### config.mk
export PLATFORM = ihp-sg13g2
export DESIGN_NAME = dct_sample_serializer
export DESIGN_NICKNAME = d
export VERILOG_FILES = /design/src/rtl/dct_ser_pkg.sv /design/src/rtl/dct_ser_shreg.sv /design/src/rtl/dct_sample_serializer.sv
export SDC_FILE = /design/constraint.sdc
export NUM_CORES = 1
export LEC_CHECK = 0
export BUFFER_PORTS_ARGS = -buffer_cell sg13g2_buf_2
export CORE_MARGIN = 20
export CORE_UTILIZATION = 50
export CTS_BUF_LIST = sg13g2_buf_2 sg13g2_buf_4 sg13g2_buf_8
export DETAILED_ROUTE_END_ITERATION = 7
export GPL_ROUTABILITY_DRIVEN = 0
export GPL_TIMING_DRIVEN = 0
export HOLD_SLACK_MARGIN = 0.02
export PLACE_DENSITY = 0.85
export SETUP_SLACK_MARGIN = 0.02
export SLEW_MARGIN = 20
export SYNTH_ARGS = -nofsm -noshare
export SYNTH_HDL_FRONTEND = slang
export SYNTH_SLANG_ARGS = --single-unit
### constraint.sdc
create_clock -name iClk -period 2.3 [get_ports iClk]
set_input_delay 0.46 -clock iClk [delete_from_list [all_inputs] [get_ports iClk]]
set_output_delay 0.46 -clock iClk [all_outputs]
set_load 0.005 [all_outputs]
### src/rtl/dct_ser_pkg.sv
// Shared widths, size-code map and FSM states for the DCT32 sample serializer.
package dct_ser_pkg;

    localparam int unsigned DATA_W_DEF = 16;
    localparam int unsigned MAX_N_DEF  = 32;

    localparam logic [2:0] SZ4  = 3'd0;
    localparam logic [2:0] SZ8  = 3'd1;
    localparam logic [2:0] SZ16 = 3'd2;
    localparam logic [2:0] SZ32 = 3'd3;

    typedef enum logic {
        IDLE  = 1'b0,
        SHIFT = 1'b1
    } state_e;

    // Point count for a size code; illegal codes behave as 32 points.
    function automatic int unsigned size_to_n(input logic [2:0] code);
        case (code)
            SZ4:     return 4;
            SZ8:     return 8;
            SZ16:    return 16;
            default: return 32;
        endcase
    endfunction

    function automatic logic size_illegal(input logic [2:0] code);
        return code > SZ32;
    endfunction

endpackage

### src/rtl/dct_ser_shreg.sv
// DATA_W load/shift register with bit counter; shifts in zeros so the MSB reads 0 once drained.
module dct_ser_shreg #(
    parameter int unsigned DATA_W = 16
) (
    input  logic              clk,
    input  logic              rst,
    input  logic              load,
    input  logic              shift,
    input  logic [DATA_W-1:0] load_data,
    output logic              msb,
    output logic              last_bit_c,
    output logic              next_last_c
);

    localparam int unsigned BW = (DATA_W > 1) ? $clog2(DATA_W) : 1;

    logic [DATA_W-1:0] shreg_q, shreg_d;
    logic [BW-1:0]     bit_cnt_q, bit_cnt_d;

    assign last_bit_c  = (bit_cnt_q == BW'(DATA_W - 1));
    assign next_last_c = (bit_cnt_d == BW'(DATA_W - 1));
    assign msb         = shreg_q[DATA_W-1];

    always_comb begin
        shreg_d   = shreg_q;
        bit_cnt_d = bit_cnt_q;
        if (load) begin
            shreg_d   = load_data;
            bit_cnt_d = '0;
        end else if (shift) begin
            shreg_d   = shreg_q << 1;
            bit_cnt_d = last_bit_c ? '0 : bit_cnt_q + BW'(1);
        end
    end

    always_ff @(posedge clk or posedge rst) begin
        if (rst) begin
            shreg_q   <= '0;
            bit_cnt_q <= '0;
        end else begin
            shreg_q   <= shreg_d;
            bit_cnt_q <= bit_cnt_d;
        end
    end

endmodule

### src/rtl/dct_sample_serializer.sv
// Parallel-to-serial feeder for the DCT32 core: MSB-first stream, block-start pulse and size latch.
module dct_sample_serializer
    import dct_ser_pkg::*;
#(
    parameter int unsigned DATA_W = DATA_W_DEF,
    parameter int unsigned MAX_N  = MAX_N_DEF
) (
    input  logic              iClk,
    input  logic              iRst,
    input  logic [2:0]        iSize,
    input  logic [DATA_W-1:0] iData,
    input  logic              iDValid,
    output logic              oDReady,
    output logic              oSDAT,
    output logic              oSVAL,
    output logic              oValid,
    output logic [2:0]        oSize,
    output logic              oBlkDone,
    output logic              oSizeErr
);

    localparam int unsigned SMP_W = (MAX_N > 1) ? $clog2(MAX_N) : 1;

    function automatic logic [SMP_W-1:0] last_idx(input logic [2:0] code);
        return SMP_W'(size_to_n(code) - 1);
    endfunction

    state_e            state_q, state_d;
    logic [SMP_W-1:0]  smp_cnt_q, smp_cnt_d;
    logic [2:0]        size_q, size_d;
    logic              valid_q, valid_d;
    logic              blk_done_q, blk_done_d;
    logic              size_err_q, size_err_d;

    logic active, last_bit, xfer;
    logic last_bit_c, next_last_c, msb;

    assign active   = (state_q == SHIFT);
    assign last_bit = active && last_bit_c;
    assign oDReady  = !iRst && (!active || last_bit);
    assign xfer     = iDValid && oDReady;

    dct_ser_shreg #(.DATA_W(DATA_W)) u_shreg (
        .clk         (iClk),
        .rst         (iRst),
        .load        (xfer),
        .shift       (active),
        .load_data   (iData),
        .msb         (msb),
        .last_bit_c  (last_bit_c),
        .next_last_c (next_last_c)
    );

    // smp_cnt_d is the index of any sample accepted on this edge.
    always_comb begin
        state_d    = state_q;
        smp_cnt_d  = smp_cnt_q;
        size_d     = size_q;
        valid_d    = 1'b0;
        size_err_d = 1'b0;
        if (last_bit) begin
            state_d   = IDLE;
            smp_cnt_d = (smp_cnt_q == last_idx(size_q)) ? '0 : smp_cnt_q + SMP_W'(1);
        end
        if (xfer) begin
            state_d = SHIFT;
            if (smp_cnt_d == '0) begin
                size_d     = size_illegal(iSize) ? SZ32 : iSize;
                size_err_d = size_illegal(iSize);
                valid_d    = 1'b1;
            end
        end
        blk_done_d = next_last_c && (smp_cnt_d == last_idx(size_d));
    end

    always_ff @(posedge iClk or posedge iRst) begin
        if (iRst) begin
            state_q    <= IDLE;
            smp_cnt_q  <= '0;
            size_q     <= SZ32;
            valid_q    <= 1'b0;
            blk_done_q <= 1'b0;
            size_err_q <= 1'b0;
        end else begin
            state_q    <= state_d;
            smp_cnt_q  <= smp_cnt_d;
            size_q     <= size_d;
            valid_q    <= valid_d;
            blk_done_q <= blk_done_d;
            size_err_q <= size_err_d;
        end
    end

    // Shift register drains to zero, so its MSB is already 0 whenever oSVAL is low.
    assign oSDAT    = msb;
    assign oSVAL    = active;
    assign oValid   = valid_q;
    assign oSize    = size_q;
    assign oBlkDone = blk_done_q;
    assign oSizeErr = size_err_q;

endmodule

### ihp-sg13g2_excerpts/config.mk
# From ihp-sg13g2/config.mk (excerpt)
# A value set with ?= is a default, which the design's own settings replace.
export DONT_USE_CELLS += \
sg13g2_lgcp_1 \
sg13g2_sighold \
sg13g2_slgcp_1 \
sg13g2_dfrbp_2
export IO_PLACER_V ?= Metal2
export IO_PLACER_H ?= Metal3
export CORE_MARGIN ?= 17.5
export PLACE_DENSITY ?= 0.65
export MIN_ROUTING_LAYER    ?= Metal2
export MAX_ROUTING_LAYER    ?= Metal5
### ihp-sg13g2_excerpts/tech.lef
# From ihp-sg13g2/lef/sg13g2_tech.lef (excerpt)
LAYER Metal1
  TYPE ROUTING ;
  DIRECTION HORIZONTAL ;
  PITCH 0.42 ;
  WIDTH 0.16 ;
END Metal1
LAYER Metal2
  TYPE ROUTING ;
  DIRECTION VERTICAL ;
  PITCH 0.48 ;
  WIDTH 0.20 ;
END Metal2
LAYER Metal3
  TYPE ROUTING ;
  DIRECTION HORIZONTAL ;
  PITCH 0.42 ;
  WIDTH 0.20 ;
END Metal3
LAYER Metal4
  TYPE ROUTING ;
  DIRECTION VERTICAL ;
  PITCH 0.48 ;
  WIDTH 0.20 ;
END Metal4
LAYER Metal5
  TYPE ROUTING ;
  DIRECTION HORIZONTAL ;
  PITCH 0.42 ;
  WIDTH 0.20 ;
END Metal5
# From ihp-sg13g2/lef/sg13g2_stdcell.lef (excerpt)
SITE CoreSite
  CLASS CORE ;
  SIZE 0.48 BY 3.78 ;
END CoreSite
### ihp-sg13g2_excerpts/setRC.tcl
# From ihp-sg13g2/setRC.tcl (excerpt)
# kohm/um and pF/um, for estimates until the routed wires are extracted.
set_layer_rc -layer Metal2 -resistance 2.53519E-03 -capacitance 1.69121E-04
set_layer_rc -layer Metal3 -resistance 1.54329E-03 -capacitance 1.82832E-04
set_layer_rc -layer Metal4 -resistance 6.31424E-04 -capacitance 1.66454E-04
set_layer_rc -layer Metal5 -resistance 6.84051E-04 -capacitance 8.57431E-05
set_wire_rc -signal -resistance 2.07259E-03 -capacitance 1.73072E-04
set_wire_rc -clock -resistance 2.48603E-03 -capacitance 1.44812E-04
### ihp-sg13g2_excerpts/cells.lib
/* An excerpt, not the whole library; the values are those that the flow read. It holds, for a
   selection of cell families, the type with the most total area after synthesis (run 1). Some cells
   of the worst setup path after layout (run 1) are included. Some of that path's arcs have their
   delay table, with only the index points near the path's slews and loads. Of an arc's conditions,
   only those that set its delay on the path are kept. The other tables are samples, cut to their
   first index points. Everything else is left out. */
/* ihp-sg13g2/lib/sg13g2_stdcell_typ_1p20V_25C.lib */
library (sg13g2_stdcell_typ_1p20V_25C) {
  delay_model : table_lookup;
  capacitive_load_unit (1,pf);
  leakage_power_unit : "1pW";
  time_unit : "1ns";
  voltage_unit : "1V";
  input_threshold_pct_fall : 50;
  input_threshold_pct_rise : 50;
  nom_temperature : 25;
  nom_voltage : 1.2;
  output_threshold_pct_fall : 50;
  output_threshold_pct_rise : 50;
  slew_lower_threshold_pct_fall : 20;
  slew_lower_threshold_pct_rise : 20;
  slew_upper_threshold_pct_fall : 80;
  slew_upper_threshold_pct_rise : 80;
  operating_conditions (sg13g2_stdcell_typ_1p20V_25C) {
    process : 1;
    temperature : 25;
    voltage : 1.2;
  }
  power_lut_template (POWER_7x7ds1) {
    variable_1 : input_transition_time;
    variable_2 : total_output_net_capacitance;
  }
  lu_table_template (TIMING_DELAY_7x7ds1) {
    variable_1 : input_net_transition;
    variable_2 : total_output_net_capacitance;
  }
  power_lut_template (passive_POWER_7x1ds1) {
    variable_1 : input_transition_time;
  }
  cell (sg13g2_a21oi_1) {
    area : 9.072;
    cell_leakage_power : 114.477;
    pin (Y) {
      direction : "output";
      function : "!((A1*A2)+B1)";
      max_capacitance : 0.3;
    }
    pin (A1) {
      direction : "input";
      capacitance : 0.00301392;
    }
    pin (A2) {
      direction : "input";
      capacitance : 0.00304949;
    }
    pin (B1) {
      direction : "input";
      capacitance : 0.00287829;
    }
  }
  cell (sg13g2_dfrbpq_1) {
    area : 48.9888;
    cell_leakage_power : 510.516;
    pin (Q) {
      direction : "output";
      function : "IQ";
      max_capacitance : 0.3;
      timing () {
        related_pin : "CLK";
        timing_sense : non_unate;
        timing_type : rising_edge;
        cell_rise (TIMING_DELAY_7x7ds1) {
          index_1 ("0.0186, 0.0966");
          index_2 ("0.0234, 0.039");
          values ( \
            "0.221556, 0.264872", \
            "0.259702, 0.303134" \
          );
        }
      }
    }
    pin (CLK) {
      direction : "input";
      capacitance : 0.00276968;
      internal_power () {
        rise_power (passive_POWER_7x1ds1) {
          index_1 ("0.0186, 0.0966");
          values ( \
            "0.0110468, 0.0106605" \
          );
        }
      }
    }
    pin (D) {
      direction : "input";
      capacitance : 0.00141962;
    }
    pin (RESET_B) {
      direction : "input";
      capacitance : 0.00508666;
    }
    ff (IQ,IQN) {
      clear : "RESET_B'";
      clocked_on : "CLK";
      next_state : "D";
    }
  }
  cell (sg13g2_mux2_1) {
    area : 18.144;
    pin (X) {
      direction : "output";
      function : "(!S*A0)+(S*A1)";
      max_capacitance : 0.3;
      timing () {
        related_pin : "S";
        timing_sense : negative_unate;
        timing_type : combinational;
        when : "(A0 * !A1)";
        cell_fall (TIMING_DELAY_7x7ds1) {
          index_1 ("0.0186, 0.0966");
          index_2 ("0.001, 0.0234");
          values ( \
            "0.138607, 0.204684", \
            "0.171992, 0.237997" \
          );
        }
      }
    }
    pin (A0) {
      direction : "input";
      capacitance : 0.00278055;
    }
    pin (A1) {
      direction : "input";
      capacitance : 0.00288461;
    }
    pin (S) {
      direction : "input";
      capacitance : 0.00505031;
    }
  }
  cell (sg13g2_nand2_1) {
    area : 7.2576;
    cell_leakage_power : 81.2456;
    pin (Y) {
      direction : "output";
      function : "!(A*B)";
      max_capacitance : 0.3;
    }
    pin (A) {
      direction : "input";
      capacitance : 0.00288593;
    }
    pin (B) {
      direction : "input";
      capacitance : 0.00297812;
    }
  }
  cell (sg13g2_nand4_1) {
    area : 10.8864;
    pin (Y) {
      direction : "output";
      function : "!(A*B*C*D)";
      max_capacitance : 0.3;
      timing () {
        related_pin : "D";
        timing_sense : negative_unate;
        timing_type : combinational;
        cell_fall (TIMING_DELAY_7x7ds1) {
          index_1 ("0.0186, 0.0966");
          index_2 ("0.001, 0.0234");
          values ( \
            "0.0829563, 0.26089", \
            "0.108794, 0.289985" \
          );
        }
      }
    }
    pin (A) {
      direction : "input";
      capacitance : 0.00287103;
    }
    pin (B) {
      direction : "input";
      capacitance : 0.00301034;
    }
    pin (C) {
      direction : "input";
      capacitance : 0.00302907;
    }
    pin (D) {
      direction : "input";
      capacitance : 0.00299934;
    }
  }
  cell (sg13g2_o21ai_1) {
    area : 9.072;
    cell_leakage_power : 126.64;
    pin (Y) {
      direction : "output";
      function : "!((A1+A2)*B1)";
      max_capacitance : 0.3;
      timing () {
        related_pin : "A1";
        timing_sense : negative_unate;
        timing_type : combinational;
        cell_rise (TIMING_DELAY_7x7ds1) {
          index_1 ("0.174, 0.3294, 0.6408");
          index_2 ("0.001, 0.0234");
          values ( \
            "0.113884, 0.283765", \
            "0.14018, 0.334521", \
            "0.177062, 0.419033" \
          );
        }
      }
      internal_power () {
        related_pin : "B1";
        rise_power (POWER_7x7ds1) {
          index_1 ("0.0186, 0.0966, 0.174");
          index_2 ("0.001, 0.0234, 0.039");
          values ( \
            "0.00172614, 0.00224959, 0.00224182", \
            "0.00156982, 0.00200902, 0.00204874", \
            "0.00172095, 0.00186158, 0.00200056" \
          );
        }
      }
    }
    pin (A1) {
      direction : "input";
      capacitance : 0.00337155;
    }
    pin (A2) {
      direction : "input";
      capacitance : 0.0033406;
    }
    pin (B1) {
      direction : "input";
      capacitance : 0.00320963;
    }
  }
  cell (sg13g2_xnor2_1) {
    area : 14.5152;
    pin (Y) {
      direction : "output";
      function : "!(A^B)";
      max_capacitance : 0.3;
      timing () {
        related_pin : "B";
        timing_sense : positive_unate;
        timing_type : combinational;
        when : "A";
        cell_fall (TIMING_DELAY_7x7ds1) {
          index_1 ("0.0186, 0.0966");
          index_2 ("0.001, 0.0234, 0.039");
          values ( \
            "0.0719399, 0.16319, 0.226812", \
            "0.103958, 0.197621, 0.261463" \
          );
        }
      }
    }
    pin (A) {
      direction : "input";
      capacitance : 0.00562179;
    }
    pin (B) {
      direction : "input";
      capacitance : 0.00508831;
    }
  }
}
======== After elaboration in Yosys (flattened, before gate mapping) ========
Cells that the tools add are included.
Widths: inputs -> output; s select.
operators by class
  eq/ne operators ......................... 8
  muxes and demuxes ....................... 19
  reductions and logical operators ........ 12
  $lt $le $gt $ge ......................... 1
  add/subtract/negate cells ............... 4
operator list
  operator             number
  $mux 16              2
  $pmux 5 s3           2
  $mux 5               3
  $mux 4               3
  $eq 5x5->1           2
  $sub 5x1->5 const B  2
  $mux 3               3
  $eq 4x4->1 const B   2
  $eq 3x1->1 const B   2
  $eq 3x2->1 const B   2
  $logic_not 3->1      2
  $mux 1               6
  $add 5x1->5 const B  1
  $logic_not 5->1      1
  $add 4x1->4 const B  1
  $logic_and 1x1->1    4
  $reduce_bool 2->1    2
  $gt 3x2->1 const B   1
  $logic_not 1->1      2
  $logic_or 1x1->1     1
storage, ports and cells
  bits in registers ....................... 32
  input port bits ......................... 22
  word-level logic and storage cells ...... 52
  output and inout bits ................... 9

======== Depth between registers and ports, before layout ========
Gate-level depths: netlist (run 1).
  word-level depth ........................ 15
  depth in mapped cells ................... 8
  depth with buffers taken out ............ 8

======== Modules after synthesis ========
From an unflattened synthesis (run 1), not the netlist that was laid out.
unflattened totals
  cell total of the unflattened synthesis .. 183
  area, all modules ....................... 3053.6 sq um
modules (own cells, without submodules)
  module                 sequential area each (sq um)  instances  area each (sq um)  cells an instance
  dct_ser_shreg          979.8                         1          1772.7             105
  dct_sample_serializer  587.9                         1          1281.0             78

======== Worst setup path before layout (run 1) ========
OpenSTA, ideal clock, no wires.
  path type ............................... input port to flip-flop
  start ................................... input port iRst
  end ..................................... register blk_done_q (netlist: oBlkDone)
  setup slack ............................. 261 ps
  path buffers ............................ 0
  data required time ...................... 2178 ps
  stages .................................. 7
  arrival time ............................ 1917 ps
  cell sequence ........................... inv_1 -> nand2_1 -> a221oi_1 -> nand2b_2 -> mux2_1 -> xnor2_1 -> a21oi_2
between the ends
  cells in the longest elaborated chain, start to end .. 9
  elaborated cells on any way between the ends .. 13
  classes of those cells .................. add/sub (1); eq/ne (4); mux (3); reduce/logical (5)
ends and longest elaborated chain
  what                                      RTL line                     text
  start, declared                           dct_sample_serializer.sv:9   input logic iRst,
  $logic_not 1->1 (no source line) *        -
  $logic_and 1x1->1 *                       dct_sample_serializer.sv:40  assign oDReady = !iRst && (!active || last_bit);
  $logic_and 1x1->1 *                       dct_sample_serializer.sv:41  assign xfer = iDValid && oDReady;
  $mux 3                                    dct_sample_serializer.sv:65  if (xfer) begin
  $eq 3x2->1, or another cell as far along  dct_ser_pkg.sv:19            case (code)
  $pmux 5 s3                                dct_ser_pkg.sv:19
  $sub 5x1->5                               dct_sample_serializer.sv:25  return SMP_W'(size_to_n(code) - 1);
  $eq 5x5->1                                dct_sample_serializer.sv:73  blk_done_d = next_last_c && (smp_cnt_d == last_idx(size_d));
  $logic_and 1x1->1 *                       dct_sample_serializer.sv:73
  net blk_done_d                            dct_sample_serializer.sv:32  logic blk_done_q, blk_done_d;
  end signal, assigned                      dct_sample_serializer.sv:89  blk_done_q <= blk_done_d;
  end, declared                             dct_sample_serializer.sv:32
The timed path passes the listed nets; every way through them passes the cells marked *.
A chain may end at the register's enable or synchronous reset.

======== Final worst setup path (run 1) ========
  start ................................... register u_shreg.bit_cnt_q[1]
  end ..................................... register blk_done_q (netlist: oBlkDone)
between the ends
  cells in the longest elaborated chain, start to end .. 11
  elaborated cells on any way between the ends .. 21
  classes of those cells .................. add/sub (2); eq/ne (5); mux (7); reduce/logical (7)
ends and longest elaborated chain
  what                                                  RTL line                                                  text
  start, declared                                       dct_ser_shreg.sv:18                                       logic [BW-1:0] bit_cnt_q, bit_cnt_d;
  start signal, assigned                                dct_ser_shreg.sv:42                                       bit_cnt_q <= bit_cnt_d;
  $eq 4x4->1                                            dct_ser_shreg.sv:20                                       assign last_bit_c = (bit_cnt_q == BW'(DATA_W - 1));
  $logic_and 1x1->1                                     dct_sample_serializer.sv:39                               assign last_bit = active && last_bit_c;
  $mux 5 or $logic_or 1x1->1 (tied branches)            dct_sample_serializer.sv:61, dct_sample_serializer.sv:40
  $logic_not 5->1 or $logic_and 1x1->1 (tied branches)  dct_sample_serializer.sv:67, dct_sample_serializer.sv:40
  $mux 3 or $logic_and 1x1->1 (tied branches)           dct_sample_serializer.sv:67, dct_sample_serializer.sv:41
  $mux 3                                                dct_sample_serializer.sv:65
  $eq 3x2->1, or another cell as far along              dct_ser_pkg.sv:19
  $pmux 5 s3                                            dct_ser_pkg.sv:19
  $sub 5x1->5                                           dct_sample_serializer.sv:25
  $eq 5x5->1                                            dct_sample_serializer.sv:73
  $logic_and 1x1->1 *                                   dct_sample_serializer.sv:73
  net blk_done_d                                        dct_sample_serializer.sv:32
Marks and branches as above.

======== Cells and area after synthesis (run 1), for the excerpt's cell types ========
cells by type
  cell type         number  total area (sq um)
  dfrbpq_1          32      1567.6
  o21ai_1           25      226.8
  a21oi_1           22      199.6
  nand2_1           24      174.2
  xnor2_1           3       43.5
  mux2_1            2       36.3
  nand4_1           3       32.7
  other types (22)  74      731.2
  total             185     3011.9

======== Worst setup path after layout (run 1), arc by arc ========
Extracted parasitics: loads include the wires, and delays are computed at the effective capacitance, not at the whole load.
launch
  path type ............................... flip-flop to flip-flop
  launch clock arrival .................... 0.2149 ns
arcs
  cell type  pins      edges         input wire delay (ns)  input transition (ns)  fanout  load (pF)  arc delay (ns)  arrival at the output (ns)
  dfrbpq_1   CLK to Q  rise to rise  0.0000                 0.0390                 8       0.0344     0.2618          0.4767
  and4_2     C to X    rise to rise  0.0003                 0.1449                 4       0.0168     0.2422          0.7192
  nand4_1    D to Y    rise to fall  0.0002                 0.0672                 4       0.0178     0.2340          0.9534
  o21ai_1    A1 to Y   fall to rise  0.0002                 0.2261                 2       0.0091     0.1868          1.1405
  a221oi_1   A1 to Y   rise to fall  0.0001                 0.1381                 3       0.0199     0.1961          1.3367
  nand2b_2   B to Y    fall to rise  0.0004                 0.1657                 5       0.0253     0.1063          1.4434
  mux2_1     S to X    rise to fall  0.0003                 0.0866                 1       0.0058     0.1819          1.6256
  xnor2_1    B to Y    fall to fall  0.0000                 0.0426                 1       0.0065     0.1044          1.7300
  a21oi_2    B1 to Y   fall to rise  0.0001                 0.0597                 1       0.0026     0.0587          1.7887
at the end point
  arrival time ............................ 1.7888 ns
  data required time ...................... 2.3952 ns
  setup slack ............................. 0.6064 ns

==> results of run 1 <==
per-layer routing:
layer   GRT usage  part of all wire  up-vias
Metal1          -                 -      766
Metal2     0.1647              0.56      635
Metal3    0.08247              0.41       31
Metal4          0             0.031        0
Metal5          0                 0        -
registers in the layout, summed over array words and instances (netlist names):
signal / flops
u_shreg.shreg_q: 16
smp_cnt_q: 5
u_shreg.bit_cnt_q: 4
oSize: 3
oBlkDone: 1
oSVAL: 1
oSizeErr: 1
oValid: 1
logic make-up (layout without fill, tap and decap cells):
| logic type | Yosys count | after routing | synth area share |
|---|---|---|---|
| buffers and inverters | 14 | 65 | 0.03253 |
| DFF | 32 | 32 | 0.5205 |
| AOI/OAI and AO/OA | 51 | 51 | 0.1590 |
| muxes | 6 | 6 | 0.03855 |
| xor gates and xnor gates | 4 | 4 | 0.01928 |
| and+or+nand+nor | 78 | 78 | 0.2301 |
synthesized netlist by cell type (2+ instances only):
master	number	area, um^2
nand2b_1	4	36.29
and2_1	19	172.4
a21oi_1	22	199.6
mux2_1	2	36.29
xnor2_1	3	43.55
nor2b_1	4	36.29
nor2_1	6	43.55
mux2_2	4	79.83
inv_1	6	32.66
or2_1	2	18.14
nand3_1	8	72.58
o21ai_1	25	226.8
nand3b_1	2	25.40
buf_1	7	50.80
dfrbpq_1	32	1568
nand2_1	24	174.2
nand4_1	3	32.66
metrics by stage:
| step | power, mW | setup TNS, ns | worst slack (ns) | area (um^2) | hold WS (ns) |
|---|---|---|---|---|---|
| final | 1.721 | 0 | 0.6064 | 3502 | 0.3237 |
| after global placement | 1.423 | -0.3963 | -0.2236 | 3284 | 0.2863 |
| after CTS | 1.725 | 0 | 0.6133 | 3502 | 0.3283 |
| after detailed placement | 1.456 | 0 | 0.3794 | 3371 | 0.3175 |
| after floorplan | 1.327 | 0 | 0.2610 | 3012 | 0.2744 |
| after global routing | 1.807 | 0 | 0.4672 | 3502 | 0.3398 |
area by class of cell:
type	count	area [um^2]
plain buffers	8	65.32
clock buffers	9	130.6
fillers	290	2048
inverters	6	32.66
multi-input cells	139	1346
flip-flops and latches	32	1568
repair buffers	42	359.3
worst register-to-register path, stage by stage, from the launching register on:
cell      delay, ns
dfrbpq_1       0.26
and4_2         0.24
nand4_1        0.23
o21ai_1        0.19
a221oi_1       0.20
nand2b_2       0.11
mux2_1         0.18
xnor2_1        0.10
a21oi_2        0.06
path summary, 6_finish.rpt:
kind                                                  end  slack (ns)  cells after the start
hold reg to reg            u_shreg.shreg_q[0]$_DFFE_PP0P_        0.32                      2
max in group asynchronous               oSVAL$_DFFE_PP0P_        1.27                      4
min in group asynchronous          smp_cnt_q[4]$_DFF_PP0_        0.70                      3
setup / recovery                       oBlkDone$_DFF_PP0_        0.61                      8
setup reg to reg                       oBlkDone$_DFF_PP0_        0.61                      8
hold / removal             u_shreg.shreg_q[0]$_DFFE_PP0P_        0.32                      2
power breakdown:
part / internal, mW / switching [mW]
registers: 0.981 / 0.0957
logic: 0.183 / 0.193
clock network: 0.143 / 0.126
total: 1.31 / 0.414
==> summary.txt, run 1 <==
CTS
  • Worst-Skew Late Latency: between 0.2 and 0.25 ns
  • H-Tree Depth: 3
  • Clock root buffer: buf_4
  • TritonCTS Buffers: 9
  • Clk slew on worst S/H paths: 0.04 ns
  • Clock Sinks: 32
  • Post_cts resized: 0
  • Post-CTS Setup Bufs: 0
  • Clock Tree Buf Depth: 2
  • CTS tree: built
  • Hold_buf cts: 0

Drt
  • Vias per Instance: 6.068
  • Post-DR wirelength/cell: approximately 24 um
  • WL Metal4: 170 um
  • Pre-antenna DRT Iters: 4
  • Wire length on Metal3: around 2300 um
  • Drc violations: 0
  • Overall routed net length: approximately 5600 um
  • Initial detailed-routing violation count: 96
  • DRT antenna net count: 0
  • Total number of vias: between 1,000 and 1,500
  • DRT Metal2 WL: 3107 um

Layout
  • Fin util: 0.6309
  • Area growth, synth to finish: 16.26%
  • Share of layout cells above drive strength 1: 0.2034
  • Commonest non-fill, non-tap cell in the layout: dfrbpq_1
  • Most frequent cells in the layout: 32 x dfrbpq_1, 30 x buf_2, 25 x o21ai_1, 24 x nand2_1, 22 x a21oi_1
  • N_diodes: 0
  • Post-Layout Cell Count: about 240
  • Nets@finish: between 200 and 300

Setup path
  • Crit start category: register
  • Worst EP required: 2.40 ns
  • Slowest stage delay, CP: between 0.2 and 0.3 ns
  • Worst r2r src: u_shreg.bit_cnt_q[1]$_DFF_PP0_
  • Critical path's top delay family: simple AND/OR/NAND/NOR gates
  • Worst path slowest cell: dfrbpq_1
  • CP startpoint: u_shreg.bit_cnt_q[1]$_DFF_PP0_
  • Critical Path End Type: register
  • CP cell instances: and4_2 -> nand4_1 -> o21ai_1 -> a221oi_1 -> nand2b_2 -> mux2_1 -> xnor2_1 -> a21oi_2
  • Worst setup path category: register to register
  • CP arrival: 1.79 ns
  • Worst Path Max Fanout: 8
  • Crit path buffers/inverters: 0

Worst hold path
  • HP Class: register to register
  • Worst hold start: u_shreg.shreg_q[0]$_DFFE_PP0P_

Flow run
  • Max cap viols: 0

Floorplan
  • Die H: 117.6 um
  • Die area: 13,830 um^2
  • Initial core utilization: 0.5427
  • Row cnt: 19
  • Core area: 5550 um^2
  • Ports: 31
  • Die width: 117.6 um
  • TAP cells: 0

Placed design
  • DP Wirelength: 4281 um
  • IO Port Bufs: 30
  • Placed insts: 227

Synthesis
  • Synth warn: 1
  • Gate Count Post-Synth: 185
  • Mean Syn Cell Area: about 16 um^2
  • #FFs+latches synth: 32
  • Ys flop type: dfrbpq_1
  • Register area share after synthesis: 0.5205
  • Cell area after synthesis: roughly 3000 um^2
  • Mapped Nets: around 210
  • Distinct cells, synth: 29

Timing
  • Actual slew at the worst max-slew pin: 0.3083 ns
  • Post-route minimum period: about 1.7 ns
  • Final setup vio count: 0
  • Max frequency: 590.5 MHz
  • Final hold vios: 0
  • Relative slew margins: 0.8771
  • Max-fanout violation count: 0
  • Fin. max-slew vios: 0
  • Unrepaired setup endpoints after global routing: no
  • Fin crit share: 0.7363
  • Final setup skew: 0.005461 ns

Pwr
  • Leakage: 146.1 nW
  • PD cells: 491.6 nW/um^2
  • Max rail drop VDD: 3.957 mV

Global routing
  • First-pass GRT wire length: ~9000 um
  • Vias in the first global route: 1,462
  • Tot GR Track Use: 0.05912
  • Largest net degree at the start of global routing: 9
  • Congestion Overflow GR: 0
  • Initial antenna violation count: 0

Outcome
  • Outcome: finished clean
No activity file was read; power rests on OpenSTA's default activity.
==> run 2: changes to the inputs <==
Settings changed: ABC_AREA from default to 1.
Clock period 2.3 ns to 1.6 ns, I/O delays scaled along.
==> run 2 against run 1 <==
The run now ends with setup timing unresolved. Utilization rose by 8.9 points. Clock power rose by 45%. First-iteration DRC count rose by 5.2%. Clock skew rose by 0.0018 ns. Via count rose by 13%. Register-to-register slack got worse by 0.86 ns. Area after synthesis rose by 1.1%. Synthesized cell count rose by 13%. Routed wire length rose by 16%. Global-route usage rose by 0.43 points. Maximum frequency fell by 8.4%. Critical path type unchanged. Largest cell class unchanged. Highest routed layer unchanged.
==> summary.txt, run 2 <==
Worst hold path
  • HP Class: input pin to register
  • Hold Path Depth: 2
  • Worst hold start: iSize[2]
  • Hold Path End: oSizeErr$_DFF_PP0_

Pwr
  • Switching share of power: 0.2726
  • Leakage: ~120 nW
  • Combinational power share: 0.325
  • PD cells: 741.0 nW/um^2
  • Sw power: 0.8121 mW
  • Max rail drop VDD: a little over 7 mV
  • Pint: 2.167 mW
  • Clock power frac: 0.131
  • Sequential power share: 0.545

Floorplan
  • Die area: 13,940 um^2
  • Ports: 31
  • Die width: roughly 120 um
  • Initial core utilization: 0.5455
  • TAP cells: 0
  • Row cnt: 19
  • Core area: 5585 um^2
  • Die H: about 120 um

Setup path
  • R2R Setup Slk: -0.25 ns
  • CP arrival: 1.94 ns
  • Worst setup path category: register to register
  • Worst EP required: between 1.5 and 2 ns
  • RR Endpoint: oBlkDone$_DFF_PP0_
  • Cells on worst reg2reg path: 19
  • Worst r2r src: oSVAL$_DFFE_PP0P_
  • Crit start category: register
  • Worst Path Max Fanout: 7
  • Critical Path End Type: register

Drt
  • Post-DR wirelength/cell: between 20 and 25 um
  • Vias per Instance: 5.435
  • Pre-antenna DRT Iters: 4
  • Total number of vias: 1,625
  • Overall routed net length: 6465 um
  • Initial detailed-routing violation count: 101
  • DRT antenna net count: 0
  • Drc violations: 0

Synthesis
  • Cell area after synthesis: 3046 um^2
  • Ys flop type: dfrbpq_1
  • Distinct cells, synth: 21
  • Count leader, synth: nand2_1
  • #FFs+latches synth: 32
  • Top cell type's share of synthesized area: 0.5146
  • Synth warn: 1
  • Commonest cells in the netlist: 44 x nand2_1, 32 x dfrbpq_1, 26 x nor2_1
  • Gate Count Post-Synth: 209
  • Largest cells by area after synthesis: dfrbpq_1 51%, nand2_1 10%, nor2_1 6.2%, nand3_1 5.7%, a21oi_1 3.9%
  • Mapped Nets: 231
  • Register area share after synthesis: 0.5146
  • Mean Syn Cell Area: 14.58 um^2
  • Cell taking the most area after synthesis: dfrbpq_1

CTS
  • Worst-Skew Late Latency: between 0.2 and 0.25 ns
  • Hold_buf cts: 0
  • Clock root buffer: buf_4
  • TritonCTS Buffers: 9
  • H-Tree Depth: 3
  • Clk slew on worst S/H paths: 0.04 ns
  • Clock Tree Buf Depth: 2
  • CTS tree: built
  • Clock Sinks: 32

Layout
  • Top reg by flops: u_shreg.shreg_q
  • Max reg flops: 16
  • Most frequent cells in the layout: 43 x buf_1, 35 x buf_2, 34 x nand2_1, 31 x dfrbpq_1, 23 x nor2_1
  • Design area: 4021 um^2
  • N_diodes: 0
  • Fill cell count: roughly 270
  • Commonest non-fill, non-tap cell in the layout: buf_1
  • Area growth, synth to finish: 31.98%
  • Reg area: 1569 um^2
  • Largest regs: u_shreg.shreg_q: 16 flops, smp_cnt_q: 5 flops, u_shreg.bit_cnt_q: 4 flops
  • Share of layout cells above drive strength 1: 0.2943
  • Multi-input logic area: between 1000 and 1500 um^2
  • Nets@finish: 323
  • Post-Layout Cell Count: 299

Flow run
  • Max cap viols: 0

Timing
  • Relative slew margins: 0.9054
  • WHS: 0.2720 ns
  • Fin crit share: 1.156
  • Max-fanout violation count: 0
  • Actual slew at the worst max-slew pin: ~0.24 ns
  • Final hold vios: 0
  • Post-route minimum period: around 1.8 ns
  • Max frequency: 540.7 MHz
  • Unrepaired setup endpoints after global routing: yes
  • Fin. max-slew vios: 0
  • Final setup skew: 0.007273 ns
  • Setup slack after layout: -0.2494 ns
  • Final setup vio count: 2

Global routing
  • First-pass GRT wire length: 9928 um
  • Initial antenna violation count: 0
  • Vias in the first global route: 1,651
  • Largest net degree at the start of global routing: 9
  • Congestion Overflow GR: 0
  • Tot GR Track Use: 0.06339

Placed design
  • Placement Cell Area: ~3400 um^2
  • Placed insts: 251
  • DP Wirelength: 4224 um
  • IO Port Bufs: 30

Outcome
  • Failing checks: setup timing
  • Outcome: finished, violations left
[run 2: changes by cell type after synthesis, moves of 8 or more]
cell,before,now
a21oi_1,22,13
nand3_1,8,19
o21ai_1,25,13
nand2_1,24,44
inv_1,6,20
nor2_1,6,26
nand2_2,0,8
and2_1,19,0
[run 2: final cells by class]
| type | instances | area share |
|---|---|---|
| sequential | 32 | 0.3903 |
| inverter | 22 | 0.03114 |
| multi-input combinational | 148 | 0.3344 |
| timing repair buffer | 81 | 0.1882 |
| buffer | 7 | 0.02347 |
| clock buffer | 9 | 0.03249 |
[run 2: worst max path at each step]
stage,start,to,slack [ns],depth (start not counted)
6_report,oSVAL$_DFFE_PP0P_,oBlkDone$_DFF_PP0_,-0.25,19
5_1_grt,oSVAL$_DFFE_PP0P_,oBlkDone$_DFF_PP0_,-0.43,19
4_1_cts,oSVAL$_DFFE_PP0P_,oBlkDone$_DFF_PP0_,-0.14,17
3_5_place_dp,oSVAL$_DFFE_PP0P_,oBlkDone$_DFF_PP0_,-0.41,18
3_3_place_gp,oSVAL$_DFFE_PP0P_,oBlkDone$_DFF_PP0_,-0.12,17
2_1_floorplan,oSVAL$_DFFE_PP0P_,oBlkDone$_DFF_PP0_,0.11,16
[run 2: critical path: stages, from the launching register on]
cell and delay, ns:
dfrbpq_2 0.21, buf_2 0.08, nand2_2 0.07, nor3_2 0.13, nand3_1 0.15, buf_2 0.12
nand2_2 0.03, nand3_1 0.10, nor2_2 0.07, nand2_2 0.05, nor2_2 0.11, nand2_2 0.09
buf_8 0.10, nand2_2 0.04, nand2_2 0.06, nor2_2 0.06, nand2_2 0.05, nand2b_1 0.04
nand3_1 0.08, nor2b_1 0.07
[run 2: timing repair]
| item | in CTS | in global routing |
|---|---|---|
| cloned | 0 | 0 |
| endpoints found under the setup margin | 25 | 19 |
| resized for setup | 17 | 23 |
| pin swaps | 14 | 16 |
| setup buffers | 31 | 10 |
[run 2: power by group through the flow]
stage | registers, mW | logic [mW] | clock network (mW)
after floorplan | 1.59 | 0.512 | 0
final | 1.62 | 0.967 | 0.390
after CTS | 1.61 | 0.853 | 0.392
after detailed placement | 1.63 | 0.693 | 0
after global routing | 1.64 | 1.08 | 0.423
after global placement | 1.62 | 0.655 | 0
[run 2: cells by family after synthesis]
group                     share of synthesized area
AOI/OAI and AO/OA                           0.07743
xor gates and xnor gates                    0.01906
buffers and inverters                       0.06313
DFF                                          0.5146
and+or+nand+nor                              0.3258
[run 2: routing by layer]
layer | up-vias | track usage | wire (um)
Metal2 | 708 | 0.1689 | 3739
Metal3 | 43 | 0.09422 | 2501
Metal5 | - | 0 | 0
Metal1 | 874 | - | -
Metal4 | 0 | 0 | 224
[run 2: per-stage QoR]
step / power, mW / setup slack [ns] / util / setup TNS [ns]
floorplan: 2.103 / 0.1091 / - / 0
global placement: 2.271 / -0.1173 / 0.5942 / -0.1173
detailed placement: 2.319 / -0.4060 / 0.6098 / -4.329
CTS: 2.857 / -0.1414 / 0.6852 / -0.1740
global route: 3.143 / -0.4253 / 0.7199 / -1.060
finish: 2.979 / -0.2494 / 0.7199 / -0.3871
==> run 3: changes to the inputs <==
Settings changed: ABC_AREA 1 to 0.
==> run 3 against run 2 <==
The flow now finishes without violations. Cell area is 11% lower. Utilization decreased by 7.6 points. Sequential power shrank 5%. First-iteration DRC count rose by 6.9%. Power shrank 16%. Sequential share of layout area is 5.1 points higher. Via count is 10% lower. Worst hold slack got worse by 0.011 ns. Critical path type unchanged. Largest cell class unchanged.
==> summary.txt, run 3 (synthesized netlist as in run 1, its figures left out) <==
Setup path
  • Critical Path End Type: register
  • Worst EP required: around 1.7 ns
  • Worst setup path category: register to register
  • R2R Setup Slk: approximately 0.11 ns
  • Crit start category: register
  • CP arrival: 1.58 ns
  • Worst Path Max Fanout: 6

Timing
  • Post-route minimum period: 1.488 ns
  • Unrepaired setup endpoints after global routing: no
  • Setup slack after layout: 0.1116 ns
  • Max-fanout violation count: 0
  • Fin. max-slew vios: 0
  • Relative slew margins: 0.9092
  • Fin crit share: 0.9303
  • Final setup vio count: 0
  • WHS: around 0.26 ns
  • Final hold vios: 0
  • Actual slew at the worst max-slew pin: 0.2277 ns
  • Max frequency: 671.8 MHz
  • Final setup skew: slightly above 0.006 ns

Layout
  • Top reg by flops: u_shreg.shreg_q
  • Reg area: 1577 um^2
  • N_diodes: 0
  • Area growth, synth to finish: 18.61%
  • Nets@finish: 268
  • Fill cell count: 297
  • Share of layout cells above drive strength 1: 0.2254
  • Commonest non-fill, non-tap cell in the layout: buf_2
  • Multi-input logic area: about 1300 um^2
  • Post-Layout Cell Count: between 200 and 250
  • Max reg flops: 16
  • Most frequent cells in the layout: 31 x buf_2, 27 x dfrbpq_1, 26 x buf_1, 25 x o21ai_1, 24 x nand2_1
  • Largest regs: u_shreg.shreg_q: 16 flops, smp_cnt_q: 5 flops, u_shreg.bit_cnt_q: 4 flops

Drt
  • Vias per Instance: 5.980
  • Pre-antenna DRT Iters: 4
  • Overall routed net length: 5517 um
  • Total number of vias: 1,459
  • Drc violations: 0
  • Initial detailed-routing violation count: 108
  • Post-DR wirelength/cell: 22.61 um
  • DRT antenna net count: 0

Flow run
  • Max cap viols: 0

Placed design
  • Placed insts: 227
  • IO Port Bufs: 30
  • Pre-CTS setup slack: -0.1746 ns
  • DP Wirelength: slightly above 4000 um

Floorplan
  • TAP cells: 0
  • Row cnt: 19
  • Initial core utilization: 0.5427
  • Core area: 5550 um^2
  • Ports: 31
  • Die width: between 100 and 150 um
  • Die area: 13,830 um^2
  • Die H: about 120 um

CTS
  • Clk slew on worst S/H paths: 0.04 ns
  • H-Tree Depth: 3
  • Worst-Skew Late Latency: 0.22 ns
  • Clock root buffer: buf_4
  • TritonCTS Buffers: 9
  • CTS tree: built
  • Clock Sinks: 32
  • Clock Tree Buf Depth: 2

Global routing
  • Largest net degree at the start of global routing: 9
  • Tot GR Track Use: 0.05706
  • First-pass GRT wire length: between 8000 and 9000 um
  • Initial antenna violation count: 0
  • Congestion Overflow GR: 0
  • Vias in the first global route: 1,501

Pwr
  • PD cells: 701.0 nW/um^2
  • Leakage: 141.2 nW
  • Max rail drop VDD: 10.09 mV

Outcome
  • Outcome: finished clean

Worst hold path
  • HP Class: input pin to register
-- run 3: changes by cell type in the layout (fill, tap and decap cells not counted), moves of 8 or more --
| cell | change |
|---|---|
| and2_1 | +19 |
| nand2_2 | -18 |
| buf_1 | -17 |
| nor2_1 | -17 |
| inv_1 | -14 |
| o21ai_1 | +12 |
| nand3_1 | -11 |
| nand2_1 | -10 |
| a21oi_1 | +9 |
| nor2_2 | -8 |
-- run 3: final timing paths --
kind	start	to	depth (start not counted)
min in group asynchronous	iRst	smp_cnt_q[2]$_DFF_PP0_	3
min reg2reg	u_shreg.shreg_q[0]$_DFFE_PP0P_	u_shreg.shreg_q[0]$_DFFE_PP0P_	2
max	u_shreg.bit_cnt_q[2]$_DFF_PP0_	oBlkDone$_DFF_PP0_	8
max in group asynchronous	iRst	u_shreg.shreg_q[10]$_DFFE_PP0P_	4
min	iData[0]	u_shreg.shreg_q[0]$_DFFE_PP0P_	3
max reg2reg	u_shreg.bit_cnt_q[2]$_DFF_PP0_	oBlkDone$_DFF_PP0_	8
-- run 3: what timing repair did --
action                                  CTS  global route
pin swaps                                 2             4
hold buffers                              0             0
gates resized for setup                   1             4
setup buffers                             3             5
endpoints found under the setup margin    1             5
-- run 3: routing by layer --
layer	part of all wire	vias to the layer above	routed length (um)	track usage
Metal3	0.41	31	2236	0.08505
Metal2	0.56	642	3092	0.1490
Metal5	0	-	0	0
Metal4	0.034	0	188	0.002740
Metal1	-	786	-	-
-- run 3: area by class of cell --
type / count / share of cell area
Buffer: 8 / 0.01828
Clock buffer: 9 / 0.03657
Inverter: 6 / 0.009650
Multi-Input combinational cell: 139 / 0.3768
Sequential cell: 32 / 0.4413
Timing Repair Buffer: 50 / 0.1173
-- run 3: report_power, final --
group          internal (mW)  switching (mW)
sequential              1.42           0.122
clock                  0.205           0.177
combinational          0.277           0.302
total                   1.90           0.602
-- run 3: through the flow --
step	utilization	power [mW]	area (um^2)	TNS, ns
final	0.6437	2.505	3573	0
after floorplan	-	1.907	3014	0
after global routing	0.6437	2.624	3573	0
after CTS	0.6358	2.482	3529	0
after detailed placement	0.6077	2.092	3373	-0.6683
after global placement	0.5920	2.045	3286	-2.618
-- run 3: worst max-delay path, stage by stage, from the launching register on --
cell	delay, ns
dfrbpq_2	0.21
and4_2	0.20
and3_2	0.16
nand3_1	0.08
a221oi_1	0.22
buf_2	0.14
mux2_2	0.11
nand4_1	0.15
a21oi_2	0.10
